This run uses the IHP SG13G2 PDK with a modified .lib file. The gates' delay, capacitance and power values were changed, so the results differ from those of the original IHP SG13G2. The other PDK files (.lef, .gds, wire RC) are unchanged.

### config.mk
export PLATFORM = ihp-sg13g2
export DESIGN_NAME = pipeline_stall_controller
export DESIGN_NICKNAME = d
export VERILOG_FILES = /design/src/rtl/pipeline_stall_controller_pkg.sv /design/src/rtl/pipeline_stall_controller_occupancy.sv /design/src/rtl/pipeline_stall_controller.sv
export SDC_FILE = /design/constraint.sdc
export NUM_CORES = 1
export LEC_CHECK = 0
export BUFFER_PORTS_ARGS = -buffer_cell sg13g2_buf_4
export CAP_MARGIN = 15
export CELL_PAD_IN_SITES_DETAIL_PLACEMENT = 1
export CELL_PAD_IN_SITES_GLOBAL_PLACEMENT = 1
export CORE_MARGIN = 30
export CORE_UTILIZATION = 47
export CTS_BUF_LIST = sg13g2_buf_8
export CTS_CLUSTER_DIAMETER = 60
export DETAILED_ROUTE_END_ITERATION = 10
export GPL_TIMING_DRIVEN = 0
export LIB_FILES = /design/modified/sg13g2_stdcell_typ_1p20V_25C.lib
export PLACE_DENSITY_LB_ADDON = 0.1
export SKIP_LAST_GASP = 1
export SYNTH_ARGS = -nofsm -noshare
export SYNTH_HDL_FRONTEND = slang
export SYNTH_HIERARCHICAL = 1
export SYNTH_SLANG_ARGS = --single-unit
export TNS_END_PERCENT = 30
### constraint.sdc
create_clock -name CLK -period 5.7 [get_ports CLK]
set_input_delay 0.57 -clock CLK [delete_from_list [all_inputs] [get_ports CLK]]
set_output_delay 0.57 -clock CLK [all_outputs]
set_load 0.01 [all_outputs]
### src/rtl/pipeline_stall_controller_pkg.sv
// Shared constants for the pipeline hold/flush sequencer: FSM encodings,
// default multi-cycle latencies and the NOP instruction word.
package pipeline_stall_controller_pkg;

    localparam logic [1:0] ST_RUN     = 2'd0;
    localparam logic [1:0] ST_MULDIV  = 2'd1;
    localparam logic [1:0] ST_MEMWAIT = 2'd2;

    localparam int DEF_MUL_LAT = 3;
    localparam int DEF_DIV_LAT = 33;

    // addi x0, x0, 0
    localparam logic [31:0] NOP_INSTR = 32'h0000_0013;

    // Counter preload so that a latency-L operation stalls for L-1 cycles.
    function automatic logic [5:0] lat_preload(input int lat);
        return (lat > 1) ? 6'(lat - 2) : 6'd0;
    endfunction

endpackage

### src/rtl/pipeline_stall_controller_occupancy.sv
// Down-counter tracking how many more EX cycles a MUL/DIV keeps the stage busy.
// Frozen while memory is busy so the remaining count survives a freeze.
module muldiv_occupancy_counter (
    input  logic       CLK,
    input  logic       RESET,
    input  logic       load,
    input  logic [5:0] load_val,
    input  logic       dec,
    input  logic       freeze,
    output logic       zero
);

    logic [5:0] cnt;

    always_ff @(posedge CLK or posedge RESET) begin
        if (RESET) begin
            cnt <= 6'd0;
        end else if (!freeze) begin
            if (load) begin
                cnt <= load_val;
            end else if (dec && (cnt != 6'd0)) begin
                cnt <= cnt - 6'd1;
            end
        end
    end

    assign zero = (cnt == 6'd0);

endmodule

### src/rtl/pipeline_stall_controller.sv
// Central hold/flush sequencer for the 5-stage pipeline registers, plus a
// saturating count of cycles in which the PC is held.
module pipeline_stall_controller
    import pipeline_stall_controller_pkg::*;
#(
    parameter int MUL_LAT = DEF_MUL_LAT,
    parameter int DIV_LAT = DEF_DIV_LAT,
    parameter int CNT_W   = 32
) (
    input  logic             CLK,
    input  logic             RESET,
    input  logic             IMEM_BUSYWAIT,
    input  logic             DMEM_BUSYWAIT,
    input  logic [4:0]       ID_RS1,
    input  logic [4:0]       ID_RS2,
    input  logic             ID_USES_RS1,
    input  logic             ID_USES_RS2,
    input  logic             EX_MEMREAD,
    input  logic [4:0]       EX_RD,
    input  logic             EX_IS_MUL,
    input  logic             EX_IS_DIV,
    input  logic             EX_BRANCH_TAKEN,
    output logic             PC_HOLD,
    output logic             IFID_HOLD,
    output logic             IFID_FLUSH,
    output logic             IDEX_HOLD,
    output logic             IDEX_BUBBLE,
    output logic             EXMEM_HOLD,
    output logic             EXMEM_BUBBLE,
    output logic             MEMWB_HOLD,
    output logic [CNT_W-1:0] STALL_CYCLES
);

    localparam logic       MUL_STALLS = (MUL_LAT > 1);
    localparam logic       DIV_STALLS = (DIV_LAT > 1);
    localparam logic [5:0] MUL_LD     = lat_preload(MUL_LAT);
    localparam logic [5:0] DIV_LD     = lat_preload(DIV_LAT);

    function automatic logic [CNT_W-1:0] sat_inc(input logic [CNT_W-1:0] v);
        return (&v) ? v : v + 1'b1;
    endfunction

    logic [1:0] state, ret_state, eval_state, state_nxt;
    logic       busy, md_start, load_use, cnt_zero, cnt_load, cnt_dec;
    logic [5:0] ld_val;
    logic       pc_h, ifid_h, ifid_f, idex_h, idex_b, exmem_h, exmem_b, memwb_h;

    assign busy       = IMEM_BUSYWAIT | DMEM_BUSYWAIT;
    // Leaving MEMWAIT resumes whatever was interrupted in the very same cycle.
    assign eval_state = (state == ST_MEMWAIT) ? ret_state : state;
    assign md_start   = (EX_IS_DIV && DIV_STALLS) || (EX_IS_MUL && MUL_STALLS);
    assign ld_val     = (EX_IS_DIV && DIV_STALLS) ? DIV_LD : MUL_LD;
    assign load_use   = EX_MEMREAD && (EX_RD != 5'd0) &&
                        ((ID_USES_RS1 && (ID_RS1 == EX_RD)) ||
                         (ID_USES_RS2 && (ID_RS2 == EX_RD)));

    always_comb begin
        state_nxt = eval_state;
        cnt_load  = 1'b0;
        cnt_dec   = 1'b0;
        pc_h      = 1'b0;
        ifid_h    = 1'b0;
        ifid_f    = 1'b0;
        idex_h    = 1'b0;
        idex_b    = 1'b0;
        exmem_h   = 1'b0;
        exmem_b   = 1'b0;
        memwb_h   = 1'b0;
        if (busy) begin
            {pc_h, ifid_h, idex_h, exmem_h, memwb_h} = 5'b11111;
            state_nxt = ST_MEMWAIT;
        end else if (eval_state == ST_MULDIV) begin
            if (!cnt_zero) begin
                {pc_h, ifid_h, idex_h, exmem_b} = 4'b1111;
                cnt_dec = 1'b1;
            end else begin
                state_nxt = ST_RUN;
            end
        end else if (md_start) begin
            {pc_h, ifid_h, idex_h, exmem_b} = 4'b1111;
            cnt_load  = 1'b1;
            state_nxt = ST_MULDIV;
        end else if (EX_BRANCH_TAKEN) begin
            // The ID instruction is squashed anyway, so a load-use hold is moot.
            {ifid_f, idex_b} = 2'b11;
        end else if (load_use) begin
            {pc_h, ifid_h, idex_b} = 3'b111;
        end
    end

    assign PC_HOLD      = pc_h    & ~RESET;
    assign IFID_HOLD    = ifid_h  & ~RESET;
    assign IFID_FLUSH   = ifid_f  & ~RESET;
    assign IDEX_HOLD    = idex_h  & ~RESET;
    assign IDEX_BUBBLE  = idex_b  & ~RESET;
    assign EXMEM_HOLD   = exmem_h & ~RESET;
    assign EXMEM_BUBBLE = exmem_b & ~RESET;
    assign MEMWB_HOLD   = memwb_h & ~RESET;

    always_ff @(posedge CLK or posedge RESET) begin
        if (RESET) begin
            state        <= ST_RUN;
            ret_state    <= ST_RUN;
            STALL_CYCLES <= '0;
        end else begin
            state <= state_nxt;
            if (busy) begin
                ret_state <= eval_state;
            end
            if (pc_h) begin
                STALL_CYCLES <= sat_inc(STALL_CYCLES);
            end
        end
    end

    muldiv_occupancy_counter u_occ (
        .CLK      (CLK),
        .RESET    (RESET),
        .load     (cnt_load),
        .load_val (ld_val),
        .dec      (cnt_dec),
        .freeze   (busy),
        .zero     (cnt_zero)
    );

endmodule

### ihp-sg13g2_excerpts/config.mk
# Excerpt of ihp-sg13g2/config.mk
# A value set with ?= is a default, which the design's own settings replace.
export DONT_USE_CELLS += \
sg13g2_lgcp_1 \
sg13g2_sighold \
sg13g2_slgcp_1 \
sg13g2_dfrbp_2
export IO_PLACER_V ?= Metal2
export IO_PLACER_H ?= Metal3
export MIN_ROUTING_LAYER    ?= Metal2
export MAX_ROUTING_LAYER    ?= Metal5
### ihp-sg13g2_excerpts/tech.lef
# Excerpt of ihp-sg13g2/lef/sg13g2_tech.lef
LAYER Metal1
  TYPE ROUTING ;
  DIRECTION HORIZONTAL ;
  PITCH 0.42 ;
  WIDTH 0.16 ;
END Metal1
LAYER Metal2
  TYPE ROUTING ;
  DIRECTION VERTICAL ;
  PITCH 0.48 ;
  WIDTH 0.20 ;
END Metal2
LAYER Metal3
  TYPE ROUTING ;
  DIRECTION HORIZONTAL ;
  PITCH 0.42 ;
  WIDTH 0.20 ;
END Metal3
LAYER Metal4
  TYPE ROUTING ;
  DIRECTION VERTICAL ;
  PITCH 0.48 ;
  WIDTH 0.20 ;
END Metal4
LAYER Metal5
  TYPE ROUTING ;
  DIRECTION HORIZONTAL ;
  PITCH 0.42 ;
  WIDTH 0.20 ;
END Metal5
# Excerpt of ihp-sg13g2/lef/sg13g2_stdcell.lef
SITE CoreSite
  CLASS CORE ;
  SIZE 0.48 BY 3.78 ;
END CoreSite
### ihp-sg13g2_excerpts/setRC.tcl
# Excerpt of ihp-sg13g2/setRC.tcl
# Resistance in kohm and capacitance in pF, per um of wire. Final timing uses extracted values instead.
set_layer_rc -layer Metal2 -resistance 2.53519E-03 -capacitance 1.69121E-04
set_layer_rc -layer Metal3 -resistance 1.54329E-03 -capacitance 1.82832E-04
set_layer_rc -layer Metal4 -resistance 6.31424E-04 -capacitance 1.66454E-04
set_layer_rc -layer Metal5 -resistance 6.84051E-04 -capacitance 8.57431E-05
set_wire_rc -signal -resistance 2.07259E-03 -capacitance 1.73072E-04
set_wire_rc -clock -resistance 2.48603E-03 -capacitance 1.44812E-04
### ihp-sg13g2_excerpts/modified/cells.lib
/* modified .lib (not the original values) */
/* An excerpt, not the whole library; the values are the modified ones that the flow read. Cells:
   for some kinds of gate, the type with the most total area after synthesis (run 1). It also covers
   part of the worst setup path after layout (run 1). Some of that path's arcs have their delay
   table, with only the index points near the path's slews and loads. The other tables are samples,
   cut to their first index points. Other cells, attributes and tables are omitted. */
/* /design/modified/sg13g2_stdcell_typ_1p20V_25C.lib (modified) */
library (sg13g2_stdcell_typ_1p20V_25C) {
  delay_model : table_lookup;
  capacitive_load_unit (1,pf);
  leakage_power_unit : "1pW";
  time_unit : "1ns";
  voltage_unit : "1V";
  input_threshold_pct_fall : 50;
  input_threshold_pct_rise : 50;
  nom_voltage : 1.2;
  output_threshold_pct_fall : 50;
  output_threshold_pct_rise : 50;
  slew_lower_threshold_pct_fall : 20;
  slew_lower_threshold_pct_rise : 20;
  slew_upper_threshold_pct_fall : 80;
  slew_upper_threshold_pct_rise : 80;
  power_lut_template (POWER_7x7ds1) {
    variable_1 : input_transition_time;
    variable_2 : total_output_net_capacitance;
  }
  lu_table_template (TIMING_DELAY_7x7ds1) {
    variable_1 : input_net_transition;
    variable_2 : total_output_net_capacitance;
  }
  power_lut_template (passive_POWER_7x1ds1) {
    variable_1 : input_transition_time;
  }
  cell (sg13g2_a21oi_1) {
    area : 9.072;
    cell_leakage_power : 49.2251;
    pin (Y) {
      direction : "output";
      function : "!((A1*A2)+B1)";
      timing () {
        related_pin : "A1";
        timing_sense : negative_unate;
        timing_type : combinational;
        cell_fall (TIMING_DELAY_7x7ds1) {
          index_1 ("0.174, 0.3294, 0.6408");
          index_2 ("0.001, 0.0234");
          values ( \
            "0.140723, 0.345442", \
            "0.181643, 0.440238", \
            "0.238759, 0.581676" \
          );
        }
      }
      internal_power () {
        related_pin : "B1";
        rise_power (POWER_7x7ds1) {
          index_1 ("0.0186, 0.0966");
          index_2 ("0.001, 0.0234, 0.039");
          values ( \
            "0.00176382, 0.00211574, 0.00208328", \
            "0.00171707, 0.00192001, 0.00195778" \
          );
        }
      }
    }
    pin (A1) {
      direction : "input";
      capacitance : 0.00418935;
    }
    pin (A2) {
      direction : "input";
      capacitance : 0.00423879;
    }
    pin (B1) {
      direction : "input";
      capacitance : 0.00400082;
    }
  }
  cell (sg13g2_and2_1) {
    area : 9.072;
    pin (X) {
      direction : "output";
      function : "(A*B)";
      timing () {
        related_pin : "B";
        timing_sense : positive_unate;
        timing_type : combinational;
        cell_rise (TIMING_DELAY_7x7ds1) {
          index_1 ("0.0966, 0.174");
          index_2 ("0.001, 0.0234");
          values ( \
            "0.190332, 0.320544", \
            "0.229748, 0.3622" \
          );
        }
      }
    }
    pin (A) {
      direction : "input";
      capacitance : 0.00322905;
    }
    pin (B) {
      direction : "input";
      capacitance : 0.00322087;
    }
  }
  cell (sg13g2_and4_1) {
    area : 14.5152;
    cell_leakage_power : 57.7254;
    pin (X) {
      direction : "output";
      function : "(A*B*C*D)";
    }
    pin (A) {
      direction : "input";
      capacitance : 0.00300961;
    }
    pin (B) {
      direction : "input";
      capacitance : 0.00316965;
    }
    pin (C) {
      direction : "input";
      capacitance : 0.00316381;
    }
    pin (D) {
      direction : "input";
      capacitance : 0.00317392;
    }
  }
  cell (sg13g2_buf_1) {
    area : 7.2576;
    cell_leakage_power : 76.1187;
    pin (X) {
      direction : "output";
      function : "A";
      timing () {
        related_pin : "A";
        timing_sense : positive_unate;
        timing_type : combinational;
        cell_fall (TIMING_DELAY_7x7ds1) {
          index_1 ("0.174, 0.3294");
          index_2 ("0.001, 0.0234");
          values ( \
            "0.167619, 0.259908", \
            "0.211033, 0.309397" \
          );
        }
      }
    }
    pin (A) {
      direction : "input";
      capacitance : 0.0027387;
    }
  }
  cell (sg13g2_dfrbpq_1) {
    area : 48.9888;
    cell_leakage_power : 306.31;
    pin (Q) {
      direction : "output";
      function : "IQ";
      timing () {
        related_pin : "CLK";
        timing_sense : non_unate;
        timing_type : rising_edge;
        cell_fall (TIMING_DELAY_7x7ds1) {
          index_1 ("0.0186, 0.0966");
          index_2 ("0.001, 0.0234, 0.039");
          values ( \
            "0.185142, 0.250942, 0.292477", \
            "0.230273, 0.296224, 0.337924" \
          );
        }
      }
    }
    pin (CLK) {
      direction : "input";
      capacitance : 0.00412682;
      internal_power () {
        rise_power (passive_POWER_7x1ds1) {
          index_1 ("0.0186, 0.0966");
          values ( \
            "0.010384, 0.0100209" \
          );
        }
      }
    }
    pin (D) {
      direction : "input";
      capacitance : 0.00211523;
    }
    pin (RESET_B) {
      direction : "input";
      capacitance : 0.00757912;
    }
    ff (IQ,IQN) {
      clear : "RESET_B'";
      clocked_on : "CLK";
      next_state : "D";
    }
  }
  cell (sg13g2_inv_1) {
    area : 5.4432;
    cell_leakage_power : 30.2415;
    pin (Y) {
      direction : "output";
      function : "!(A)";
      timing () {
        related_pin : "A";
        timing_sense : negative_unate;
        timing_type : combinational;
        cell_rise (TIMING_DELAY_7x7ds1) {
          index_1 ("0.0186, 0.0966");
          index_2 ("0.001, 0.0234, 0.039");
          values ( \
            "0.0287906, 0.118856, 0.179392", \
            "0.0557668, 0.178331, 0.241279" \
          );
        }
      }
    }
    pin (A) {
      direction : "input";
      capacitance : 0.00352696;
    }
  }
  cell (sg13g2_mux2_1) {
    area : 18.144;
    cell_leakage_power : 145.34;
    pin (X) {
      direction : "output";
      function : "(!S*A0)+(S*A1)";
      timing () {
        related_pin : "A1";
        timing_sense : positive_unate;
        timing_type : combinational;
        cell_rise (TIMING_DELAY_7x7ds1) {
          index_1 ("0.174, 0.3294");
          index_2 ("0.001, 0.0234, 0.039");
          values ( \
            "0.190833, 0.305336, 0.370355", \
            "0.237019, 0.35955, 0.424745" \
          );
        }
      }
    }
    pin (A0) {
      direction : "input";
      capacitance : 0.00328105;
    }
    pin (A1) {
      direction : "input";
      capacitance : 0.00340384;
    }
    pin (S) {
      direction : "input";
      capacitance : 0.00595937;
    }
  }
  cell (sg13g2_nand3b_1) {
    area : 12.7008;
    pin (Y) {
      direction : "output";
      function : "!(!A_N*B*C)";
      timing () {
        related_pin : "C";
        timing_sense : negative_unate;
        timing_type : combinational;
        cell_fall (TIMING_DELAY_7x7ds1) {
          index_1 ("0.0966, 0.174");
          index_2 ("0.001, 0.0234");
          values ( \
            "0.163626, 0.435746", \
            "0.195706, 0.485814" \
          );
        }
      }
    }
    pin (A_N) {
      direction : "input";
      capacitance : 0.00244482;
    }
    pin (B) {
      direction : "input";
      capacitance : 0.0032704;
    }
    pin (C) {
      direction : "input";
      capacitance : 0.00328882;
    }
  }
  cell (sg13g2_nand4_1) {
    area : 10.8864;
    cell_leakage_power : 48.5331;
    pin (Y) {
      direction : "output";
      function : "!(A*B*C*D)";
    }
    pin (A) {
      direction : "input";
      capacitance : 0.00315813;
    }
    pin (B) {
      direction : "input";
      capacitance : 0.00331137;
    }
    pin (C) {
      direction : "input";
      capacitance : 0.00333198;
    }
    pin (D) {
      direction : "input";
      capacitance : 0.00329927;
    }
  }
  cell (sg13g2_nor2_1) {
    area : 7.2576;
    cell_leakage_power : 38.1448;
    pin (Y) {
      direction : "output";
      function : "!(A+B)";
    }
    pin (A) {
      direction : "input";
      capacitance : 0.00395288;
    }
    pin (B) {
      direction : "input";
      capacitance : 0.00379478;
    }
  }
  cell (sg13g2_nor2_2) {
    area : 10.8864;
    pin (Y) {
      direction : "output";
      function : "!(A+B)";
      timing () {
        related_pin : "A";
        timing_sense : negative_unate;
        timing_type : combinational;
        cell_rise (TIMING_DELAY_7x7ds1) {
          index_1 ("0.0186, 0.0966");
          index_2 ("0.001, 0.0234");
          values ( \
            "0.0579101, 0.156118", \
            "0.0922103, 0.20124" \
          );
        }
      }
    }
    pin (A) {
      direction : "input";
      capacitance : 0.00754432;
    }
    pin (B) {
      direction : "input";
      capacitance : 0.00728562;
    }
  }
  cell (sg13g2_o21ai_1) {
    area : 9.072;
    cell_leakage_power : 58.2544;
    pin (Y) {
      direction : "output";
      function : "!((A1+A2)*B1)";
      timing () {
        related_pin : "A1";
        timing_sense : negative_unate;
        timing_type : combinational;
        cell_rise (TIMING_DELAY_7x7ds1) {
          index_1 ("0.0186, 0.0966, 0.174");
          index_2 ("0.001, 0.0234, 0.039");
          values ( \
            "0.107615, 0.360039, 0.532884", \
            "0.153511, 0.412212, 0.585512", \
            "0.183353, 0.456862, 0.630796" \
          );
        }
      }
    }
    pin (A1) {
      direction : "input";
      capacitance : 0.00380985;
    }
    pin (A2) {
      direction : "input";
      capacitance : 0.00377488;
    }
    pin (B1) {
      direction : "input";
      capacitance : 0.00362688;
    }
  }
  cell (sg13g2_or4_1) {
    area : 14.5152;
    cell_leakage_power : 52.1258;
    pin (X) {
      direction : "output";
      function : "(A+B+C+D)";
      timing () {
        related_pin : "A";
        timing_sense : positive_unate;
        timing_type : combinational;
        cell_rise (TIMING_DELAY_7x7ds1) {
          index_1 ("0.0186, 0.0966");
          index_2 ("0.001, 0.0234");
          values ( \
            "0.108756, 0.220878", \
            "0.178114, 0.28999" \
          );
        }
      }
    }
    pin (A) {
      direction : "input";
      capacitance : 0.00269136;
    }
    pin (B) {
      direction : "input";
      capacitance : 0.00259704;
    }
    pin (C) {
      direction : "input";
      capacitance : 0.00256297;
    }
    pin (D) {
      direction : "input";
      capacitance : 0.00247758;
    }
  }
  cell (sg13g2_tiehi) {
    area : 7.2576;
    cell_leakage_power : 31.3557;
    pin (L_HI) {
      direction : "output";
      function : "1";
    }
  }
  cell (sg13g2_xor2_1) {
    area : 14.5152;
    cell_leakage_power : 127.524;
    pin (X) {
      direction : "output";
      function : "(A^B)";
      timing () {
        related_pin : "A";
        timing_sense : non_unate;
        timing_type : combinational;
        cell_rise (TIMING_DELAY_7x7ds1) {
          index_1 ("0.0186, 0.0966, 0.174");
          index_2 ("0.001, 0.0234, 0.039");
          values ( \
            "0.100422, 0.326041, 0.480566", \
            "0.149351, 0.382642, 0.53767", \
            "0.179293, 0.430287, 0.586614" \
          );
        }
      }
      internal_power () {
        related_pin : "B";
        rise_power (POWER_7x7ds1) {
          index_1 ("0.0186, 0.0966, 0.174");
          index_2 ("0.001, 0.0234");
          values ( \
            "0.00482401, 0.00453976", \
            "0.00435092, 0.00431324", \
            "0.00424526, 0.00425964" \
          );
        }
      }
    }
    pin (A) {
      direction : "input";
      capacitance : 0.00861791;
    }
    pin (B) {
      direction : "input";
      capacitance : 0.00770341;
    }
  }
}
The following results are with the modified .lib, not the original.
* Word level (Yosys, flattened, before mapping)
Index checks and enable logic that the tools add are counted. Widths: inputs -> output; s select.
Operators by class: $add $sub $neg 2, equality and inequality tests 4, muxes and demuxes 31, bitwise operators 10, reductions and logical operators 14
Operators by type and width (count):
- $add 32x1->32 const B | 1
- $reduce_and 32->1 | 1
- $mux 1 | 23
- $mux 6 | 2
- $eq 5x5->1 | 2
- $mux 2 | 5
- $and 1x1->1 | 6
- $logic_not 6->1 | 1
- $reduce_bool 6->1 | 1
- $sub 6x1->6 const B | 1
- $logic_and 1x1->1 | 5
- $mux 5 | 1
- $reduce_bool 5->1 | 1
- $reduce_and 2->1 | 2
- $not 1->1 | 3
- $eq 2x1->1 const B | 1
- $eq 2x2->1 const B | 1
- $logic_or 1x1->1 | 2
- $reduce_bool 2->1 | 1
- $or 1x1->1 | 1
Word-level totals: register bits 42, bits of input ports 25, output and inout bits 40, word-level logic and storage cells 65

* Depth between registers and ports, before layout
Gate-level depths: netlist (run 1).
depth after elaboration 10, depth in mapped cells 9, mapped depth without buffers 8

* By module
Netlist (run 1), hierarchy kept.
Modules (own cells, without submodules):
- pipeline_stall_controller | times used 1, cells an instance 226, area an instance 3804.7 um^2, sequential area each 1763.6 um^2
- muldiv_occupancy_counter | times used 1, cells an instance 46, area an instance 662.0 um^2, sequential area each 293.9 um^2

* Worst setup path after synthesis (run 1)
No wires, ideal clock.
path kind input to output, start in RESET, end out IFID_FLUSH, arrival time 2.659 ns, required time 5.130 ns, setup slack 2.471 ns, stages 3, path buffers 0, cells stage by stage inv_1 -> and4_1 -> and2_1
Between the ends: cells in the longest elaborated chain, start to end 2
RTL lines:
- start, declared | line pipeline_stall_controller.sv:11 | input logic RESET,
- $not 1->1 | line pipeline_stall_controller.sv:93 | assign IFID_FLUSH = ifid_f & ~RESET;
- $and 1x1->1 | line pipeline_stall_controller.sv:93
- end, declared | line pipeline_stall_controller.sv:25 | output logic IFID_FLUSH,
Every way passes these cells.

* Worst setup path after layout (run 1)
start reg u_occ.cnt[3], end out PC_HOLD
Between the ends: cells in the longest elaborated chain, start to end 5
RTL lines:
- start, declared | line pipeline_stall_controller_occupancy.sv:13 | logic [5:0] cnt;
- start signal, assigned | line pipeline_stall_controller_occupancy.sv:20 | cnt <= load_val;
- start signal, assigned | line pipeline_stall_controller_occupancy.sv:22 | cnt <= cnt - 6'd1;
- $logic_not 6->1 | line pipeline_stall_controller_occupancy.sv:27 | assign zero = (cnt == 6'd0);
- net cnt_zero | line pipeline_stall_controller.sv:44 | logic busy, md_start, load_use, cnt_zero, cnt_load, cnt_dec;
- $mux 1 | line pipeline_stall_controller.sv:73 | if (!cnt_zero) begin
- $mux 1 | line pipeline_stall_controller.sv:72 | end else if (eval_state == ST_MULDIV) begin
- $mux 1 | line pipeline_stall_controller.sv:69 | if (busy) begin
- $and 1x1->1 | line pipeline_stall_controller.sv:91 | assign PC_HOLD = pc_h & ~RESET;
- end, declared | line pipeline_stall_controller.sv:23 | output logic PC_HOLD,
The timed path passes the listed nets, and every way through them passes these cells.

* The excerpt's cells in the synthesized netlist (run 1)
Cells by type:
- dfrbpq_1 | count 42, area of all instances 2057.5 um^2
- xor2_1 | count 30, area of all instances 435.5 um^2
- a21oi_1 | count 24, area of all instances 217.7 um^2
- nand4_1 | count 14, area of all instances 152.4 um^2
- mux2_1 | count 7, area of all instances 127.0 um^2
- and4_1 | count 8, area of all instances 116.1 um^2
- o21ai_1 | count 12, area of all instances 108.9 um^2
- buf_1 | count 14, area of all instances 101.6 um^2
- inv_1 | count 15, area of all instances 81.6 um^2
- and2_1 | count 8, area of all instances 72.6 um^2
- nor2_1 | count 10, area of all instances 72.6 um^2
- or4_1 | count 2, area of all instances 29.0 um^2
- nor2_2 | count 2, area of all instances 21.8 um^2
- nand3b_1 | count 1, area of all instances 12.7 um^2
- tiehi | count 1, area of all instances 7.3 um^2
- other types (17) | count 82, area of all instances 852.4 um^2
- all cells | count 272, area of all instances 4466.7 um^2

* Worst setup path after layout (run 1), arc by arc
Loads are pin plus wire capacitance. Wire resistance can move a delay away from a plain table lookup.
Start of the path: path kind register to output, clock arrival at the launching flip-flop 0.3243 ns
Arc by arc:
- dfrbpq_1 | timing arc CLK -> Q, transitions rise -> fall, wire delay to the input 0.0000 ns, input slew 0.0528 ns, fanout 4, load capacitance 0.0234 pF, arc delay 0.2708 ns
- nor2_2 | timing arc A -> Y, transitions fall -> rise, wire delay to the input 0.0002 ns, input slew 0.0933 ns, fanout 3, load capacitance 0.0148 pF, arc delay 0.1574 ns
- nand3b_1 | timing arc C -> Y, transitions rise -> fall, wire delay to the input 0.0001 ns, input slew 0.1276 ns, fanout 4, load capacitance 0.0222 pF, arc delay 0.4408 ns
- nor3_1 | timing arc C -> Y, transitions fall -> rise, wire delay to the input 0.0002 ns, input slew 0.3981 ns, fanout 2, load capacitance 0.0105 pF, arc delay 0.3549 ns
- mux2_1 | timing arc A1 -> X, transitions rise -> rise, wire delay to the input 0.0000 ns, input slew 0.3232 ns, fanout 3, load capacitance 0.0159 pF, arc delay 0.3161 ns
- and2_1 | timing arc B -> X, transitions rise -> rise, wire delay to the input 0.0002 ns, input slew 0.1280 ns, fanout 1, load capacitance 0.0038 pF, arc delay 0.2229 ns
- buf_1 | timing arc A -> X, transitions rise -> rise, wire delay to the input 0.0000 ns, input slew 0.0794 ns, fanout 6, load capacitance 0.0366 pF, arc delay 0.2838 ns
- buf_1 | timing arc A -> X, transitions rise -> rise, wire delay to the input 0.0007 ns, input slew 0.2459 ns, fanout 3, load capacitance 0.0172 pF, arc delay 0.2651 ns
- buf_1 | timing arc A -> X, transitions rise -> rise, wire delay to the input 0.0001 ns, input slew 0.1295 ns, fanout 8, load capacitance 0.0480 pF, arc delay 0.3605 ns
- a21oi_1 | timing arc A1 -> Y, transitions rise -> fall, wire delay to the input 0.0009 ns, input slew 0.3183 ns, fanout 2, load capacitance 0.0102 pF, arc delay 0.2828 ns
- buf_1 | timing arc A -> X, transitions fall -> fall, wire delay to the input 0.0001 ns, input slew 0.2008 ns, fanout 1, load capacitance 0.0059 pF, arc delay 0.1956 ns
- buf_4 | timing arc A -> X, transitions fall -> fall, wire delay to the input 0.0001 ns, input slew 0.0537 ns, fanout 1, load capacitance 0.0164 pF, arc delay 0.1431 ns
End of the path: arrival time 3.6209 ns, required time 5.1300 ns, setup slack 1.5091 ns

The following results are with the modified .lib, not the original.
==> key figures, run 1 <==
Run status
  – Status: finished clean

STA
  – RSZ-0062 raised after global routing: no
  – Skew final: 0.00831 ns
  – Final number of max-transition violations: 0
  – Max-fanout violation count: 0
  – Max-Slew Margin vs Limit: 71.6%
  – Final hold slack: 0.428 ns
  – Period Utilization, post-route: approximately 74%
  – Setup WS post-layout: 1.51 ns
  – Worst slew pin tran: about 0.7 ns
  – Post-route minimum period: 4.19 ns
  – Final Hold Fails: 0
  – Final Setup Violations: 0
  – Max Freq: around 0.24 GHz
  – Setup_tns: 0 ns

Yosys
  – Synth Area per Inst: around 16 µm²
  – Yosys top cell by area: dfrbpq_1
  – Mapped cell area: 0.00447 mm²
  – Post-synth top cells: dfrbpq_1, xor2_1, a21oi_1
  – Ys flop type: dfrbpq_1
  – Count leader, synth: dfrbpq_1
  – Syn nets: 297
  – Yosys reg bits: 42
  – YS warnings: 4
  – Mapped Cells: 272
  – Cell variety after synth: 32
  – Register area share after synthesis: between 40% and 50%
  – Ranking of synthesized cells by area: dfrbpq_1, xor2_1, a21oi_1
  – Top-area cell type share of the netlist area: 46.1%

Setup path
  – Crit. Startpoint: u_occ/cnt[3]
  – Critical path startpoint category: flip-flop
  – Setup crit end kind: output pin
  – Crit-path max FO: 8
  – Critical path data arrival time: 3.62 ns
  – Crit Reg-Reg Endpoint: STALL_CYCLES[11]
  – RR Startpoint: u_occ/cnt[3]
  – Reg2reg path depth: 10
  – WS Path Type: reg -> out
  – Crit path to: PC_HOLD
  – R2R setup slack: 2.27 ns
  – Worst EP required: 5.13 ns

Clock network
  – CTS Buffer Depth: 2
  – Clk sink count: 42
  – Hold_buf cts: 0
  – Clk slew on worst S/H paths: 0.06 ns
  – Post-CTS Resized: 0
  – Clk root buf: buf_8
  – Postcts setup bufs: 0
  – Worst-Skew Late Latency: 0.33 ns
  – Inserted Clock Buffers: 9
  – Htree depth: 3
  – CTS tree: built

Die
  – Cell Rows: 25
  – TAP cells: 0
  – # IOs: 65
  – DIE AREA: 0.0248 mm²
  – Chip width: between 150 and 200 µm
  – CORE AREA: 0.00916 mm²
  – Starting Density: 48.8%
  – Die Ht: 157 µm

Global routing
  – Initial antenna violation count: 0
  – Grt Metal2 use: 15.7%
  – Vias in the first global route: 2376
  – Metal4 Use GR: 0.0371%
  – GRT busiest layer: Metal2
  – Metal3 usage: 9.33%
  – First-pass GRT wire length: between 15000 and 20000 µm
  – Grt total ovfl: 0
  – Largest net degree at the start of global routing: 9
  – Gr usage total: 6.09%

Routing
  – # DRC: 0
  – Metal3 wire length: 4800 µm
  – DR WL/cell: 29.3 µm
  – Total number of vias: 2285
  – Metal2 wire length: 5880 µm
  – Routed WL: 10800 µm
  – Metal4 WL: 116 µm
  – Drt first pass iters: 4
  – DRC violation total after the first TritonRoute iteration: around 130
  – Antenna viol nets, final: 0
  – DR vias/cell: 6.21

Final layout
  – Ant diodes: 0
  – Fin area: 0.00576 mm²
  – Nets: slightly below 400
  – Share of layout cells above drive strength 1: 21.7%
  – Area growth, synth to finish: 29.0%
  – Finished Core Util: around 63%

Place
  – Hpwl dp: 8700 µm
  – Port bufs: between 60 and 70
  – Setup slack after placement: 1.88 ns
  – Final Wtd Congestion: 0.553
  – Placed cell area: 0.00552 mm²

Pwr
  – Power per cell area: between 150 and 200 mW/mm²
  – Peak VDD IR: between 1000 and 1500 µV
  – Leakage Power: between 100 and 150 nW

Run
  – Max-cap violation count: 0

Min path
  – Hold Crit Class: reg -> reg
## worst min path at each step
| stage | from | end | slack, ns | depth (start not counted) |
|---|---|---|---|---|
| 2_1_floorplan | ret_state[1] | ret_state[1] | 0.40 | 2 |
| 3_3_place_gp | STALL_CYCLES[15] | STALL_CYCLES[15] | 0.41 | 1 |
| 3_5_place_dp | STALL_CYCLES[15] | STALL_CYCLES[15] | 0.41 | 1 |
| 4_1_cts | STALL_CYCLES[15] | STALL_CYCLES[15] | 0.44 | 1 |
| 5_1_grt | STALL_CYCLES[15] | STALL_CYCLES[15] | 0.45 | 1 |
| 6_report | STALL_CYCLES[15] | STALL_CYCLES[15] | 0.43 | 1 |
## stage by stage
stage / power [W] / cells
after floorplan: 0.000662 / 272
after global placement: 0.000793 / 336
after detailed placement: 0.000803 / 353
after CTS: 0.00100 / 368
after global routing: 0.00104 / 368
final: 0.000993 / 368
## critical path: stages (launching register included)
cell      delay [ns]
dfrbpq_1        0.27
nor2_2          0.16
nand3b_1        0.44
nor3_1          0.35
mux2_1          0.32
and2_1          0.22
buf_1           0.28
buf_1           0.27
buf_1           0.36
a21oi_1         0.28
buf_1           0.20
buf_4           0.14
## cells in the final DEF, fill, tap and decap left out
| cell | n |
|---|---|
| buf_4 | 64 |
| dfrbpq_1 | 42 |
| buf_1 | 31 |
| xor2_1 | 30 |
| a21oi_1 | 24 |
| inv_1 | 21 |
| nand2_1 | 15 |
| nand4_1 | 14 |
| o21ai_1 | 12 |
| nor2_1 | 10 |
| a22oi_1 | 10 |
| nand3_1 | 10 |
| a221oi_1 | 10 |
| buf_8 | 9 |
| and2_1 | 8 |
| and4_1 | 8 |
| nand2b_1 | 8 |
| mux2_1 | 7 |
| nor3_1 | 7 |
| xnor2_1 | 5 |
| nor2b_1 | 4 |
| buf_2 | 3 |
| a21o_1 | 2 |
| nor4_1 | 2 |
| or4_1 | 2 |
| nor2_2 | 2 |
| and3_1 | 1 |
| or2_1 | 1 |
| nor4_2 | 1 |
| nor3_2 | 1 |
| nand3b_1 | 1 |
| tiehi | 1 |
| tielo | 1 |
| or3_1 | 1 |
## kinds of logic after synthesis
kind of cell | after synthesis | synth area share [%]
buffers and inverters | 32 | 4.71
muxes | 7 | 2.84
AOI/OAI and AO/OA | 58 | 13.6
xor gates and xnor gates | 35 | 11.4
and+or+nand+nor | 96 | 21.1
DFF | 42 | 46.1
other | 2 | 0.325
## power breakdown
group	internal, W	switching (W)
clock network	0.0000990	0.0000998
registers	0.000471	0.0000792
logic	0.000112	0.000132
total	0.000682	0.000311
## layout make-up
cell class	instances	area (µm²)
Buffer	17	129
Multi-Input combinational cell	196	2180
Inverter	15	81.6
Tie cell	2	14.5
Timing Repair Buffer	81	1050
Clock inverter	6	32.7
Clock buffer	9	212
Sequential cell	42	2060
Fill cell	604	3400
## routing by layer
metal,part of all wire (%),vias up
Metal2,54,1061
Metal5,0,-
Metal4,1.1,0
Metal3,44,29
Metal1,-,1195
## state kept, by name, indices dropped and copies added, names as in the netlist
name and flops:
state 2, ret_state 2, STALL_CYCLES 32, u_occ/cnt 6
(Power assumes the default switching activity.)
==> run 2, diff against run 1 <==
--- a/config.mk
+++ b/config.mk
@@ -5,12 +5,13 @@
 export SDC_FILE = /design/constraint.sdc
 export NUM_CORES = 1
 export LEC_CHECK = 0
+export ABC_AREA = 1
 export BUFFER_PORTS_ARGS = -buffer_cell sg13g2_buf_4
 export CAP_MARGIN = 15
 export CELL_PAD_IN_SITES_DETAIL_PLACEMENT = 1
 export CELL_PAD_IN_SITES_GLOBAL_PLACEMENT = 1
 export CORE_MARGIN = 30
-export CORE_UTILIZATION = 47
+export CORE_UTILIZATION = 42
 export CTS_BUF_LIST = sg13g2_buf_8
 export CTS_CLUSTER_DIAMETER = 60
 export DETAILED_ROUTE_END_ITERATION = 10
==> constraint.sdc (replaced) <==
create_clock -name CLK -period 4 [get_ports CLK]
set_input_delay 0.4 -clock CLK [delete_from_list [all_inputs] [get_ports CLK]]
set_output_delay 0.4 -clock CLK [all_outputs]
set_load 0.01 [all_outputs]
The following results are with the modified .lib, not the original.
==> key figures, run 2 <==
Clock network
  – Inserted Clock Buffers: 9
  – Hold_buf cts: 0
  – Clk sink count: 42
  – Worst-Skew Late Latency: 0.33 ns
  – CTS tree: built
  – Clk slew on worst S/H paths: 0.06 ns
  – Clk root buf: buf_8
  – Htree depth: 3
  – CTS Buffer Depth: 2

Setup path
  – Worst EP required: 4.18 ns
  – WS Path Type: reg -> reg
  – Slowest CP cell: nand3_1
  – Setup crit end kind: flip-flop
  – CP cell instances: nand2_2 > nor4_2 > nand3_1 > buf_2 > nor3_2 > nand3_1 > nor3_2 > nand3_1 > nor4_2 > nand3_1 > nor3_2 > nand3_1 > buf_1 > nor3_2 > buf_8 > buf_16 > buf_16 > buf_16 > nor3_2 > nor2_1 > inv_1
  – Critical path startpoint category: flip-flop
  – Critical path data arrival time: 5.26 ns
  – Crit-path max FO: 8
  – Delay-heaviest family, CP: simple AND/OR/NAND/NOR gates
  – WP buf/inv: 7
  – CP max stage delay: 0.40 ns

Yosys
  – Register area share after synthesis: between 40% and 50%
  – Synth Area per Inst: 12.6 µm²
  – Ranking of synthesized cells by area: dfrbpq_1, nor2_1, nor3_1
  – Yosys reg bits: 42
  – Post-synth top cells: nor2_1, inv_1, dfrbpq_1
  – YS warnings: 4
  – Ys flop type: dfrbpq_1
  – Cell variety after synth: 26
  – Mapped Cells: 378
  – Yosys top cell by area: dfrbpq_1
  – Mapped cell area: 0.00478 mm²
  – Count leader, synth: nor2_1
  – Syn nets: 403
  – Top-area cell type share of the netlist area: a little over two fifths

Pwr
  – Clock power frac: 18.9%
  – Power per cell area: roughly 220 mW/mm²
  – Sw Pwr: 0.000550 W
  – Leakage Power: 139 nW
  – Peak VDD IR: 3000 µV
  – Combinational Power Share: 30.0%
  – Sequential share of power: 51.1%
  – Switching Share: 35.7%
  – Pint: 0.000989 W

Global routing
  – Gr usage total: 6.98%
  – Grt total ovfl: 0
  – Largest net degree at the start of global routing: 9
  – First-pass GRT wire length: 22100 µm
  – Vias in the first global route: around 3100
  – Initial antenna violation count: 0

STA
  – Final hold slack: roughly 0.44 ns
  – Skew final: 0.00451 ns
  – Post-route minimum period: between 5 and 6 ns
  – RSZ-0062 raised after global routing: yes
  – Max Freq: a little under 0.2 GHz
  – Final Setup Violations: 34
  – Max-fanout violation count: 0
  – Period Utilization, post-route: 127%
  – Final Hold Fails: 0
  – Worst slew pin tran: 0.542 ns
  – Final number of max-transition violations: 0
  – Setup WS post-layout: -1.08 ns
  – Max-Slew Margin vs Limit: 78.4%

Routing
  – Antenna viol nets, final: 0
  – DR WL/cell: ~29 µm
  – DR vias/cell: slightly below 6
  – Metal2 wire length: 8400 µm
  – Metal3 wire length: 6030 µm
  – # DRC: 0
  – Total number of vias: 3161
  – DRC violation total after the first TritonRoute iteration: between 150 and 200
  – Routed WL: between 15000 and 20000 µm
  – Metal4 WL: 1130 µm
  – Drt first pass iters: 4

Final layout
  – Most common cell after layout, fill and taps aside: nor2_1
  – Area growth, synth to finish: 49.5%
  – Ant diodes: 0
  – Regs by FF count: STALL_CYCLES x32, u_occ/cnt x6
  – Fill cells: 804
  – Register area: just over 0.002 mm²
  – Commonest cells after routing, fill and taps aside: nor2_1, buf_1, buf_4, inv_1, dfrbpq_1
  – Share of layout cells above drive strength 1: between 20% and 30%
  – Largest Register: STALL_CYCLES
  – Multi-input logic area: approximately 0.0025 mm²
  – Largest register FFs: 32
  – Nets: 555
  – Number of non-filler instances in the completed layout: between 500 and 600

Run status
  – Violated checks: setup timing
  – Status: finished, violations left

Die
  – TAP cells: 0
  – Die Ht: 167 µm
  – Starting Density: 42.5%
  – DIE AREA: 0.0278 mm²
  – Cell Rows: 28
  – # IOs: 65
  – Chip width: 167 µm
  – CORE AREA: 0.0112 mm²

Place
  – Final Wtd Congestion: 0.519
  – Placed insts: 456
  – Hpwl dp: 9430 µm
  – Port bufs: 64

Min path
  – Hold Crit Class: in -> reg

Run
  – Max-cap violation count: 0
==> run 2: power groups by stage <==
stage,Clock (W),Combinational (W),Sequential (W)
after floorplan,0,0.000200,0.000783
after detailed placement,0,0.000383,0.000790
final,0.000291,0.000463,0.000787
after CTS,0.000292,0.000424,0.000776
after global placement,0,0.000366,0.000788
after global routing,0.000312,0.000512,0.000797
==> run 2: tightest hold or removal path, cell delays in order <==
cell and delay, ns:
buf_4 0.10, nor2_1 0.10, o21ai_1 0.09
==> run 2: per-stage QoR <==
stage	power [W]	util, %	setup TNS, ns	area (µm²)	worst slack (ns)
CTS	0.00149	60.9	-23.92	6830	-0.773
global placement	0.00115	51.3	-72.62	5760	-2.42
global route	0.00162	63.6	-47.49	7140	-1.56
detailed placement	0.00117	52.2	-83.42	5860	-2.84
finish	0.00154	63.6	-32.60	7140	-1.08
floorplan	0.000983	-	-33.76	4830	-1.15
==> run 2: area by class of cell <==
cell class,count,area share (%)
Buffer,11,2.74
Clock inverter,6,0.457
Sequential cell,42,28.9
Inverter,57,4.42
Tie cell,2,0.203
Timing Repair Buffer,141,24.8
Multi-Input combinational cell,266,35.5
Clock buffer,9,2.97
==> run 2: kinds of logic after synthesis <==
group                  after synthesis  share of synthesized area (%)
AO/OA/AOI/OAI                       28                           5.43
other                                2                          0.304
XOR/XNOR                            14                           4.26
AND/OR/NAND/NOR                    224                           38.7
buffers and inverters               68                           8.24
flip-flops                          42                           43.1
==> run 2: final timing paths <==
path | from | endpoint | slack [ns] | depth (start not counted)
min reg2reg | ret_state[0] | ret_state[0] | 0.47 | 2
max in group asynchronous | RESET | STALL_CYCLES[28] | 2.01 | 5
min | DMEM_BUSYWAIT | state[1] | 0.44 | 3
max | STALL_CYCLES[1] | STALL_CYCLES[13] | -1.08 | 21
max reg2reg | STALL_CYCLES[1] | STALL_CYCLES[13] | -1.08 | 21
min in group asynchronous | RESET | u_occ/cnt[5] | 0.70 | 2
==> run 2: metal layers <==
layer	GRT usage, %	part of all wire, %	up-vias
Metal3	9.23	39	125
Metal1	-	-	1522
Metal4	0.191	7.2	4
Metal2	19.8	54	1510
Metal5	0	0.23	-
==> run 2: repair_timing <==
action,in CTS,in global routing
pin swaps,27,33
resized for setup,45,38
setup endpoints to repair,34,34
gates cloned,0,0
endpoints found under the hold margin,0,0
setup buffers,65,16
